`src/rtl/inst_fetch_pkg.sv`:
```
// Shared definitions for the instruction fetch unit: opcode/function encodings,
// the HALT match constants and the fetch sequencer state type.
package TopLevel_def;

   typedef enum logic [2:0] {
      R_ADD  = 3'd0,
      R_SUB  = 3'd1,
      R_AND  = 3'd2,
      R_OR   = 3'd3,
      LOAD   = 3'd4,
      STORE  = 3'd5,
      BRANCH = 3'd6,
      R_NEG  = 3'd7
   } Opcode;

   localparam logic [1:0] FUN_PASS = 2'd0;
   localparam logic [1:0] FUN_NEG  = 2'd1;
   localparam logic [1:0] FUN_NOT  = 2'd2;
   localparam logic [1:0] FUN_HALT = 2'd3;

   localparam Opcode      HALT_OPC = R_NEG;
   localparam logic [1:0] HALT_FUN = FUN_HALT;

   typedef enum logic [1:0] {
      IDLE   = 2'd0,
      FETCH  = 2'd1,
      DRAIN  = 2'd2,
      HALTED = 2'd3
   } fetch_state_e;

   // HALT lives in the R_NEG opcode space, selected by the function field.
   function automatic logic is_halt(input logic [2:0] opc, input logic [1:0] fun);
      return (Opcode'(opc) == HALT_OPC) && (fun == HALT_FUN);
   endfunction

endpackage

```
`src/rtl/fetch_skid_buf.sv`:
```
// One-entry skid buffer holding a returned instruction and its address while
// the output register is still occupied by an unaccepted instruction.
module fetch_skid_buf #(
   parameter int PC_W   = 10,
   parameter int INST_W = 9
) (
   input  logic              clk,
   input  logic              reset,
   input  logic              clr_i,
   input  logic              push_i,
   input  logic              pop_i,
   input  logic [INST_W-1:0] inst_i,
   input  logic [PC_W-1:0]   pc_i,
   output logic              valid_o,
   output logic [INST_W-1:0] inst_o,
   output logic [PC_W-1:0]   pc_o
);
   logic              valid_q, valid_d;
   logic [INST_W-1:0] inst_q, inst_d;
   logic [PC_W-1:0]   pc_q, pc_d;

   always_comb begin
      valid_d = valid_q;
      inst_d  = inst_q;
      pc_d    = pc_q;
      if (clr_i) begin
         valid_d = 1'b0;
      end else begin
         if (pop_i) valid_d = 1'b0;
         if (push_i) begin
            valid_d = 1'b1;
            inst_d  = inst_i;
            pc_d    = pc_i;
         end
      end
   end

   always_ff @(posedge clk or posedge reset) begin
      if (reset) begin
         valid_q <= 1'b0;
         inst_q  <= '0;
         pc_q    <= '0;
      end else begin
         valid_q <= valid_d;
         inst_q  <= inst_d;
         pc_q    <= pc_d;
      end
   end

   assign valid_o = valid_q;
   assign inst_o  = inst_q;
   assign pc_o    = pc_q;

endmodule

```
`src/rtl/inst_fetch.sv`:
```
// Instruction fetch unit: issues sequential reads to a one-cycle-latency memory,
// buffers returns in an output register plus skid entry, handles redirect and HALT.
//
//   state  | meaning
//   IDLE   | after reset, waiting for start
//   FETCH  | issuing fetches and delivering instructions
//   DRAIN  | HALT captured, no more fetches, delivering up to and including HALT
//   HALTED | HALT accepted by decoder, waiting for start
module inst_fetch
   import TopLevel_def::*;
#(
   parameter int PC_W   = 10,
   parameter int INST_W = 9
) (
   input  logic              clk,
   input  logic              reset,
   input  logic              start,
   input  logic [PC_W-1:0]   start_addr,
   output logic [PC_W-1:0]   imem_addr,
   input  logic [INST_W-1:0] imem_data,
   input  logic              branch_taken,
   input  logic [PC_W-1:0]   branch_target,
   output logic [INST_W-1:0] out_inst,
   output logic [PC_W-1:0]   out_pc,
   output logic              out_valid,
   input  logic              out_ready,
   output logic              halted
);
   localparam logic [PC_W-1:0] PC_ONE = PC_W'(1);

   fetch_state_e      state_q, state_d;
   logic [PC_W-1:0]   pc_q, pc_d;
   logic              inflight_q, inflight_d;
   logic [PC_W-1:0]   fl_pc_q, fl_pc_d;
   logic              out_valid_q, out_valid_d;
   logic [INST_W-1:0] out_inst_q, out_inst_d;
   logic [PC_W-1:0]   out_pc_q, out_pc_d;

   logic              skid_valid, skid_push, skid_pop, skid_clr;
   logic [INST_W-1:0] skid_inst;
   logic [PC_W-1:0]   skid_pc;

   logic              waiting, active, redirect, accept, out_free;
   logic              in_valid, halt_cap, issue;
   logic [1:0]        occupancy;

   assign waiting   = (state_q == IDLE) || (state_q == HALTED);
   assign active    = (state_q == FETCH) || (state_q == DRAIN);
   assign redirect  = active && branch_taken;
   assign accept    = out_valid_q && out_ready;
   assign out_free  = !out_valid_q || accept;
   assign in_valid  = inflight_q && (state_q == FETCH);
   assign halt_cap  = in_valid && is_halt(imem_data[8:6], imem_data[1:0]);

   // An output entry being accepted this cycle frees its slot, which is what
   // lets a single outstanding fetch sustain one instruction per cycle.
   assign occupancy = {1'b0, out_valid_q && !out_ready} + {1'b0, skid_valid} + {1'b0, inflight_q};
   assign issue     = (state_q == FETCH) && !branch_taken && !halt_cap && (occupancy < 2'd2);

   assign inflight_d = issue;
   assign fl_pc_d    = issue ? pc_q : fl_pc_q;

   always_comb begin
      state_d = state_q;
      case (state_q)
         IDLE, HALTED: if (start) state_d = FETCH;
         FETCH: begin
            if (branch_taken)  state_d = FETCH;
            else if (halt_cap) state_d = DRAIN;
         end
         DRAIN: begin
            if (branch_taken) state_d = FETCH;
            else if (accept && is_halt(out_inst_q[8:6], out_inst_q[1:0])) state_d = HALTED;
         end
         default: state_d = IDLE;
      endcase
   end

   always_comb begin
      pc_d = pc_q;
      if (waiting && start)  pc_d = start_addr;
      else if (redirect)     pc_d = branch_target;
      else if (issue)        pc_d = pc_q + PC_ONE;
   end

   // Skid entry is always older than the returning word, so it drains first.
   always_comb begin
      out_valid_d = out_valid_q;
      out_inst_d  = out_inst_q;
      out_pc_d    = out_pc_q;
      skid_push   = 1'b0;
      skid_pop    = 1'b0;
      skid_clr    = 1'b0;
      if (redirect) begin
         out_valid_d = 1'b0;
         skid_clr    = 1'b1;
      end else if (out_free) begin
         if (skid_valid) begin
            out_valid_d = 1'b1;
            out_inst_d  = skid_inst;
            out_pc_d    = skid_pc;
            skid_pop    = 1'b1;
            skid_push   = in_valid;
         end else if (in_valid) begin
            out_valid_d = 1'b1;
            out_inst_d  = imem_data;
            out_pc_d    = fl_pc_q;
         end else begin
            out_valid_d = 1'b0;
         end
      end else if (in_valid) begin
         skid_push = 1'b1;
      end
   end

   fetch_skid_buf #(
      .PC_W   (PC_W),
      .INST_W (INST_W)
   ) u_skid (
      .clk     (clk),
      .reset   (reset),
      .clr_i   (skid_clr),
      .push_i  (skid_push),
      .pop_i   (skid_pop),
      .inst_i  (imem_data),
      .pc_i    (fl_pc_q),
      .valid_o (skid_valid),
      .inst_o  (skid_inst),
      .pc_o    (skid_pc)
   );

   always_ff @(posedge clk or posedge reset) begin
      if (reset) begin
         state_q     <= IDLE;
         pc_q        <= '0;
         inflight_q  <= 1'b0;
         fl_pc_q     <= '0;
         out_valid_q <= 1'b0;
         out_inst_q  <= '0;
         out_pc_q    <= '0;
      end else begin
         state_q     <= state_d;
         pc_q        <= pc_d;
         inflight_q  <= inflight_d;
         fl_pc_q     <= fl_pc_d;
         out_valid_q <= out_valid_d;
         out_inst_q  <= out_inst_d;
         out_pc_q    <= out_pc_d;
      end
   end

   assign imem_addr = pc_q;
   assign out_inst  = out_inst_q;
   assign out_pc    = out_pc_q;
   assign out_valid = out_valid_q;
   assign halted    = (state_q == HALTED);

endmodule
```
`config.mk`:
```
export PLATFORM = asap7
export DESIGN_NAME = inst_fetch
export DESIGN_NICKNAME = d
export VERILOG_FILES = /design/src/rtl/inst_fetch_pkg.sv /design/src/rtl/fetch_skid_buf.sv /design/src/rtl/inst_fetch.sv
export SDC_FILE = /design/constraint.sdc
export NUM_CORES = 1
export LEC_CHECK = 0
export BUFFER_PORTS_ARGS = -buffer_cell BUFx2_ASAP7_75t_R
export CORE_MARGIN = 1.5
export CORE_UTILIZATION = 48
export CORNER = BC
export CTS_BUF_LIST = BUFx8_ASAP7_75t_R BUFx16f_ASAP7_75t_R
export CTS_CLUSTER_DIAMETER = 25
export CTS_CLUSTER_SIZE = 40
export DETAILED_ROUTE_END_ITERATION = 7
export GPL_TIMING_DRIVEN = 0
export PLACE_DENSITY = 0.69
export SLEW_MARGIN = 10
export SYNTH_ARGS = -nofsm -noshare
export SYNTH_HDL_FRONTEND = slang
export SYNTH_SLANG_ARGS = --single-unit
```
`constraint.sdc`:
```
# times in ps, capacitances in fF
create_clock -name clk -period 580 [get_ports clk]
set_input_delay 29 -clock clk [delete_from_list [all_inputs] [get_ports clk]]
set_output_delay 29 -clock clk [all_outputs]
set_load 10 [all_outputs]
```
==> flow_metrics.py, run 1 <==
metrics = {
    "outcome": {
        "status": "completed",
    },
    "cts": {
        "htreeDepth": 3,
        "postCtsSetupRepairBufs": 0,
        "clkTransAtPathRegs_ps": 11,
        "clock_latency_ps": 39,
        "ctsResizeCount": 0,
        "numCtsBuffers": 9,
        "clockBufferDepth": 2,
        "cts_tree": "built",
        "cts-root-buf": "BUFx8",
        "clock_sinks": 63,
    },
    "synth": {
        "synth.most_common_cell": "DFFASRHQNx1",
        "ys_types": 36,
        "postSynthAreaPerCell_um2": 0.149,
        "yosys-top-cells-area": "DFFASRHQNx1, OA21x2, NAND2x1",
        "synth_common_cells": "DFFASRHQNx1, NAND2x1, OA21x2, INVx1, AND2x2",
        "yosysTopAreaCellShare": 0.473,
        "synthCells": 338,
        "synth_ff_type": "DFFASRHQNx1",
        "ys_ff_latch": 63,
        "yosysWarnings": 1,
        "postSynth.asyncResetShare": 1.00,
        "ys_seq_area_frac": 0.473,
        "synth_top_area_cell": "DFFASRHQNx1",
        "syn_area_um2": 50.5,
    },
    "placed_design": {
        "dpl_cell_area_um2": 60.3,
        "hpwl_um": 762,
        "routabilityCongestion": 0.530,
        "io_buffers": 63,
    },
    "routing": {
        "route.m3.wl_um": 488,
        "via_per_inst": 6.50,
        "drc": 0,
        "drt-total-wl_um": 1020,
        "drt-m2-wl_um": 402,
        "dr_total_vias": 3605,
        "ant_nets": 0,
        "highest_layer": "M5",
        "dr_wl_m4_um": 84,
        "firstDrtPassIters": 4,
        "wl_per_cell_um": 1.84,
        "drt_iter0_drc": 111,
    },
    "setup_path": {
        "worstPathMaxFanout": 10,
        "path_delay_family": "buffers and inverters",
        "crit_type": "reg2reg",
        "critPathBufInv": 3,
        "startpoint_type": "register",
        "cp-end-kind": "register",
        "crit_required_ps": 605,
        "worst_ep_arrival_time_ps": 235,
        "crit_path_top_delay_cell": "DFFASRHQNx1",
        "slowest_delay_ps": 42,
        "crit_chain": "BUFx6f -> XOR2x2 -> AND2x4 -> AO221x1 -> BUFx6f -> BUFx12f -> NAND2x1 -> OA21x2",
        "cpMostUsedCell": "BUFx6f",
    },
    "sta": {
        "whs_ps": 3.75,
        "slew_viol_final": 0,
        "setup_tns_ps": 0,
        "worst_pin_slew_ps": 90.8,
        "slew-limit-headroom": 0.716,
        "fin_crit_sh": 0.362,
        "rsz0062_at_grt": "no",
        "setup_viol": 0,
        "clock.fmax_mhz": 4760,
        "period_minus_slack_ps": 210,
        "clock_skew_ps": 1.94,
        "hold_violations": 0,
    },
    "finish": {
        "design_area_um2": 62.7,
        "drive_gt1_frac": 0.389,
        "fin_util": 0.615,
        "antenna_cells": 0,
        "layout.nets": 510,
        "syn_to_final_growth_pct": 24.2,
    },
    "floorplan": {
        "coreArea_um2": 102,
        "die_w_um": 13.3,
        "die_h_um": 13.3,
        "dieArea_um2": 176,
        "start_util": 0.495,
        "ioPinCount": 65,
        "rows": 37,
    },
    "global_route": {
        "grt_pass1_wl_um": 1690,
        "first_global_vias": 3363,
        "overflow": 0,
        "grt_usage": 0.0730,
        "grt_max_degree": 38,
    },
    "power_and_ir_drop": {
        "power_uw": 672,
        "peakVddDrop_mv": 3.50,
        "p_per_area_mw_per_mm2": 10700,
        "power.leakage_nw": 31.0,
    },
    "min_path": {
        "hp-class": "in2reg",
    },
    "run": {
        "maxCapViolCount": 0,
    },
}
==> final cells by class <==
class	instances	area, µm²
fillers	591	39.2
clock buffers	12	2.10
multi-input cells	212	22.6
inverters	41	1.85
repair buffers	65	4.99
clock inverters	4	0.233
plain buffers	21	2.11
well taps	74	2.16
tie cells	63	2.76
flip-flops and latches	63	23.9
==> cells by family (layout without fill, tap and decap cells) <==
group | count (synthesis) | in the layout | share of synthesized area
buffers and inverters | 62 | 143 | 0.0782
flip-flops | 63 | 63 | 0.473
XOR/XNOR | 5 | 5 | 0.0159
other | 1 | 63 | 0.000866
AO/OA/AOI/OAI | 114 | 114 | 0.263
AND/OR/NAND/NOR | 93 | 93 | 0.169
==> power breakdown <==
group	switching (mW)	leakage (nW)	internal, mW
Combinational	0.153	21.4	0.0992
Clock	0.0618	1.96	0.0952
Sequential	0.0401	7.62	0.223
==> worst reg2reg max path, stage by stage (launching register included) <==
cell,delay (ps)
DFFASRHQNx1,42
BUFx6f,19
XOR2x2,27
AND2x4,18
AO221x1,27
BUFx6f,19
BUFx12f,19
NAND2x1,9
OA21x2,17
==> worst paths after layout <==
path                                       startpoint                      endpoint  slack (ps)  cells after the start
min                                     start_addr[5]      imem_addr[5]$_DFFE_PP0P_           4                      3
max reg2reg                    state_q[1]$_DFFE_PP0P_       out_inst[0]$_DFFE_PP0P_         370                      8
max in group asynchronous                       reset      imem_addr[0]$_DFFE_PP0P_         513                      3
max                            state_q[1]$_DFFE_PP0P_       out_inst[0]$_DFFE_PP0P_         370                      8
min reg2reg                u_skid.pc_o[9]$_DFFE_PP0P_    u_skid.pc_o[9]$_DFFE_PP0P_          39                      1
min in group asynchronous                       reset  u_skid.inst_o[4]$_DFFE_PP0P_           8                      2
==> layer usage <==
metal  global-route usage  vias to the layer above
M1                      -                     1363
M4                 0.0267                       51
M3                  0.139                      201
M6                      0                        0
M7                      0                        -
M2                  0.165                     1990
M5                 0.0282                        0
==> through the flow <==
step / worst slack (ps) / std cells
global placement: 375 / 537
global route: 365 / 555
finish: 370 / 555
CTS: 372 / 555
floorplan: 384 / 400
detailed placement: 375 / 538
==> registers in the layout, indices dropped and copies added (netlist names) <==
name,count
imem_addr,10
out_pc,10
out_valid,1
inflight_q,1
out_inst,9
u_skid.inst_o,9
u_skid.valid_o,1
u_skid.pc_o,10
state_q,2
fl_pc_q,10
==> timing repair <==
action | 4_1_cts | 5_1_grt
hold endpoints to repair | 1 | 0
hold buffers | 1 | 0
endpoints found under the setup margin | 0 | 0
==> cells in the final DEF (no fill, tap or decap), drive strengths merged, types with 5 or more instances in the layout <==
master / instances
BUF: 98
DFFASRHQN: 63
TIEHI: 63
INV: 45
NAND2: 44
OA21: 43
AND2: 24
AO21: 16
AOI21: 13
AOI211: 10
OR3: 10
AO221: 6
AO32: 6
AOI22: 5
OA211: 5
Note: power is estimated with default switching activity, not from simulation.
==> run 2: changes to the inputs <==
clock period = 200 ps   (was 580 ps; I/O delays follow)
==> run 2 against run 1 <==
Against the previous run:
- first-iteration DRC count up 0.90%
- the run now ends with setup timing unresolved
- clock-buffer cell count unchanged
- die area unchanged
- hold slack worse by 2.3 ps
- utilization up 5.3 points
- critical path depth unchanged
- power rose to 3.0 times the previous value
- global-route usage up 0.29 points
- combinational power rose to 3.1 times the previous value
- via count up 7.5%
- cell area up 8.6%
- fmax up 3.1%
- largest power group is now combinational cells
==> flow_metrics.py, run 2 (same netlist as run 1, synthesis figures left out) <==
metrics = {
    "outcome": {
        "status": "complete, but fails checks",
        "violations": "setup timing",
    },
    "setup_path": {
        "ff2ff_setup_slack_ps": -4,
        "cp-end-kind": "register",
        "worst_ep_arrival_time_ps": 229,
        "reg2reg_from": "state_q[1]$_DFFE_PP0P_",
        "r2r-end": "out_inst[0]$_DFFE_PP0P_",
        "startpoint_type": "register",
        "crit_required_ps": 226,
        "critPathLaunch": "state_q[1]$_DFFE_PP0P_",
        "crit_type": "reg2reg",
        "r2r_cells": 8,
        "crit_end": "out_inst[0]$_DFFE_PP0P_",
        "worstPathMaxFanout": 7,
    },
    "sta": {
        "setup_tns_ps": -20.8,
        "hold_violations": 0,
        "worst_pin_slew_ps": 92.5,
        "clock.fmax_mhz": 4910,
        "slew_viol_final": 0,
        "fin_crit_sh": 1.02,
        "clock_skew_ps": 2.16,
        "period_minus_slack_ps": 204,
        "setup_viol": 7,
        "slew-limit-headroom": 0.711,
        "rsz0062_at_grt": "yes",
        "fin_ws_ps": -3.60,
    },
    "floorplan": {
        "die_w_um": 13.3,
        "coreArea_um2": 102,
        "rows": 37,
        "start_util": 0.495,
        "ioPinCount": 65,
        "die_h_um": 13.3,
        "dieArea_um2": 176,
    },
    "finish": {
        "syn_to_final_growth_pct": 34.8,
        "final_common_cell": "BUFx2",
        "fillCellCount": 560,
        "final_cell_mix": "BUFx2, DFFASRHQNx1, TIEHIx1, OA21x2, NAND2x1",
        "antenna_cells": 0,
        "multi_input_area_um2": 22.7,
        "layout.nets": 570,
        "drive_gt1_frac": 0.460,
        "fin_util": 0.668,
        "seq_area_um2": 23.9,
    },
    "power_and_ir_drop": {
        "p_per_area_mw_per_mm2": 29300,
        "peakVddDrop_mv": 10.4,
        "power.leakage_nw": 35.9,
        "power_mw": 1.99,
    },
    "routing": {
        "ant_nets": 0,
        "drt_iter0_drc": 112,
        "dr_wl_m4_um": 90,
        "firstDrtPassIters": 4,
        "drt-m2-wl_um": 422,
        "drc": 0,
        "drt-total-wl_um": 1090,
        "route.m3.wl_um": 526,
        "wl_per_cell_um": 1.77,
        "dr_total_vias": 3875,
        "via_per_inst": 6.30,
    },
    "cts": {
        "htreeDepth": 3,
        "cts-root-buf": "BUFx8",
        "clock_sinks": 63,
        "cts_tree": "built",
        "clkTransAtPathRegs_ps": 11,
        "clock_latency_ps": 40,
        "clockBufferDepth": 2,
        "numCtsBuffers": 9,
    },
    "global_route": {
        "first_global_vias": 3630,
        "overflow": 0,
        "grt_max_degree": 38,
        "grt_pass1_wl_um": 1770,
        "grt_usage": 0.0759,
    },
    "placed_design": {
        "dp_worst_setup_slack_ps": -5.45,
        "routabilityCongestion": 0.530,
        "hpwl_um": 762,
        "io_buffers": 63,
    },
    "min_path": {
        "hp-class": "in2async",
    },
    "run": {
        "maxCapViolCount": 0,
    },
}
-- run 2: metal layers --
layer | up-vias | share of wire | track usage
M1 | 1483 | - | -
M2 | 2123 | 0.39 | 0.172
M3 | 214 | 0.48 | 0.147
M4 | 55 | 0.083 | 0.0241
M5 | 0 | 0.044 | 0.0291
M6 | 0 | 0 | 0
M7 | - | 0 | 0
-- run 2: metrics by stage --
step	hold slack (ps)	area, µm²	std cells
CTS	1.04	66.4	602
floorplan	10.1	53.2	400
global placement	23.0	60.0	537
global route	1.77	68.1	615
finish	1.41	68.1	615
detailed placement	22.7	60.3	538
-- run 2: how the worst min path moves through the flow --
stage / cells past startpoint / endpoint / slack [ps] / from
3_3_place_gp: 3 / imem_addr[2]$_DFFE_PP0P_ / 23 / start_addr[2]
6_report: 3 / u_skid.inst_o[4]$_DFFE_PP0P_ / 1 / reset
5_1_grt: 3 / imem_addr[3]$_DFFE_PP0P_ / 2 / start_addr[3]
4_1_cts: 3 / out_inst[7]$_DFFE_PP0P_ / 1 / reset
3_5_place_dp: 3 / imem_addr[2]$_DFFE_PP0P_ / 23 / start_addr[2]
2_1_floorplan: 2 / imem_addr[2]$_DFFE_PP0P_ / 10 / start_addr[2]
-- run 2: worst max-delay path: stages, from the launching register on --
cell,delay (ps)
DFFASRHQNx1,42
BUFx6f,18
XOR2x2,23
AND2x4,16
AO221x1,28
BUFx6f,20
BUFx12f,16
NAND2x2,6
OA21x2,17
-- run 2: where the power goes --
group | internal, mW | switching [mW] | leakage [nW]
Clock | 0.276 | 0.180 | 1.96
Combinational | 0.320 | 0.454 | 26.4
Sequential | 0.647 | 0.118 | 7.62
-- run 2: layout make-up --
| type | instances | share of cell area |
|---|---|---|
| sequential | 63 | 0.351 |
| multi-input combinational | 212 | 0.333 |
| timing repair buffer | 125 | 0.144 |
| tie | 63 | 0.0405 |
| buffer | 21 | 0.0379 |
| tap | 74 | 0.0317 |
| clock buffer | 12 | 0.0308 |
| inverter | 41 | 0.0274 |
| clock inverter | 4 | 0.00343 |
-- run 2: timing repair --
action | CTS | global route
setup buffers | 7 | 11
hold buffers | 41 | 0
pin swaps | 8 | 9
gates cloned | 0 | 2
endpoints found under the hold margin | 46 | 0
setup endpoints to repair | 37 | 43
gates resized for setup | 2 | 15
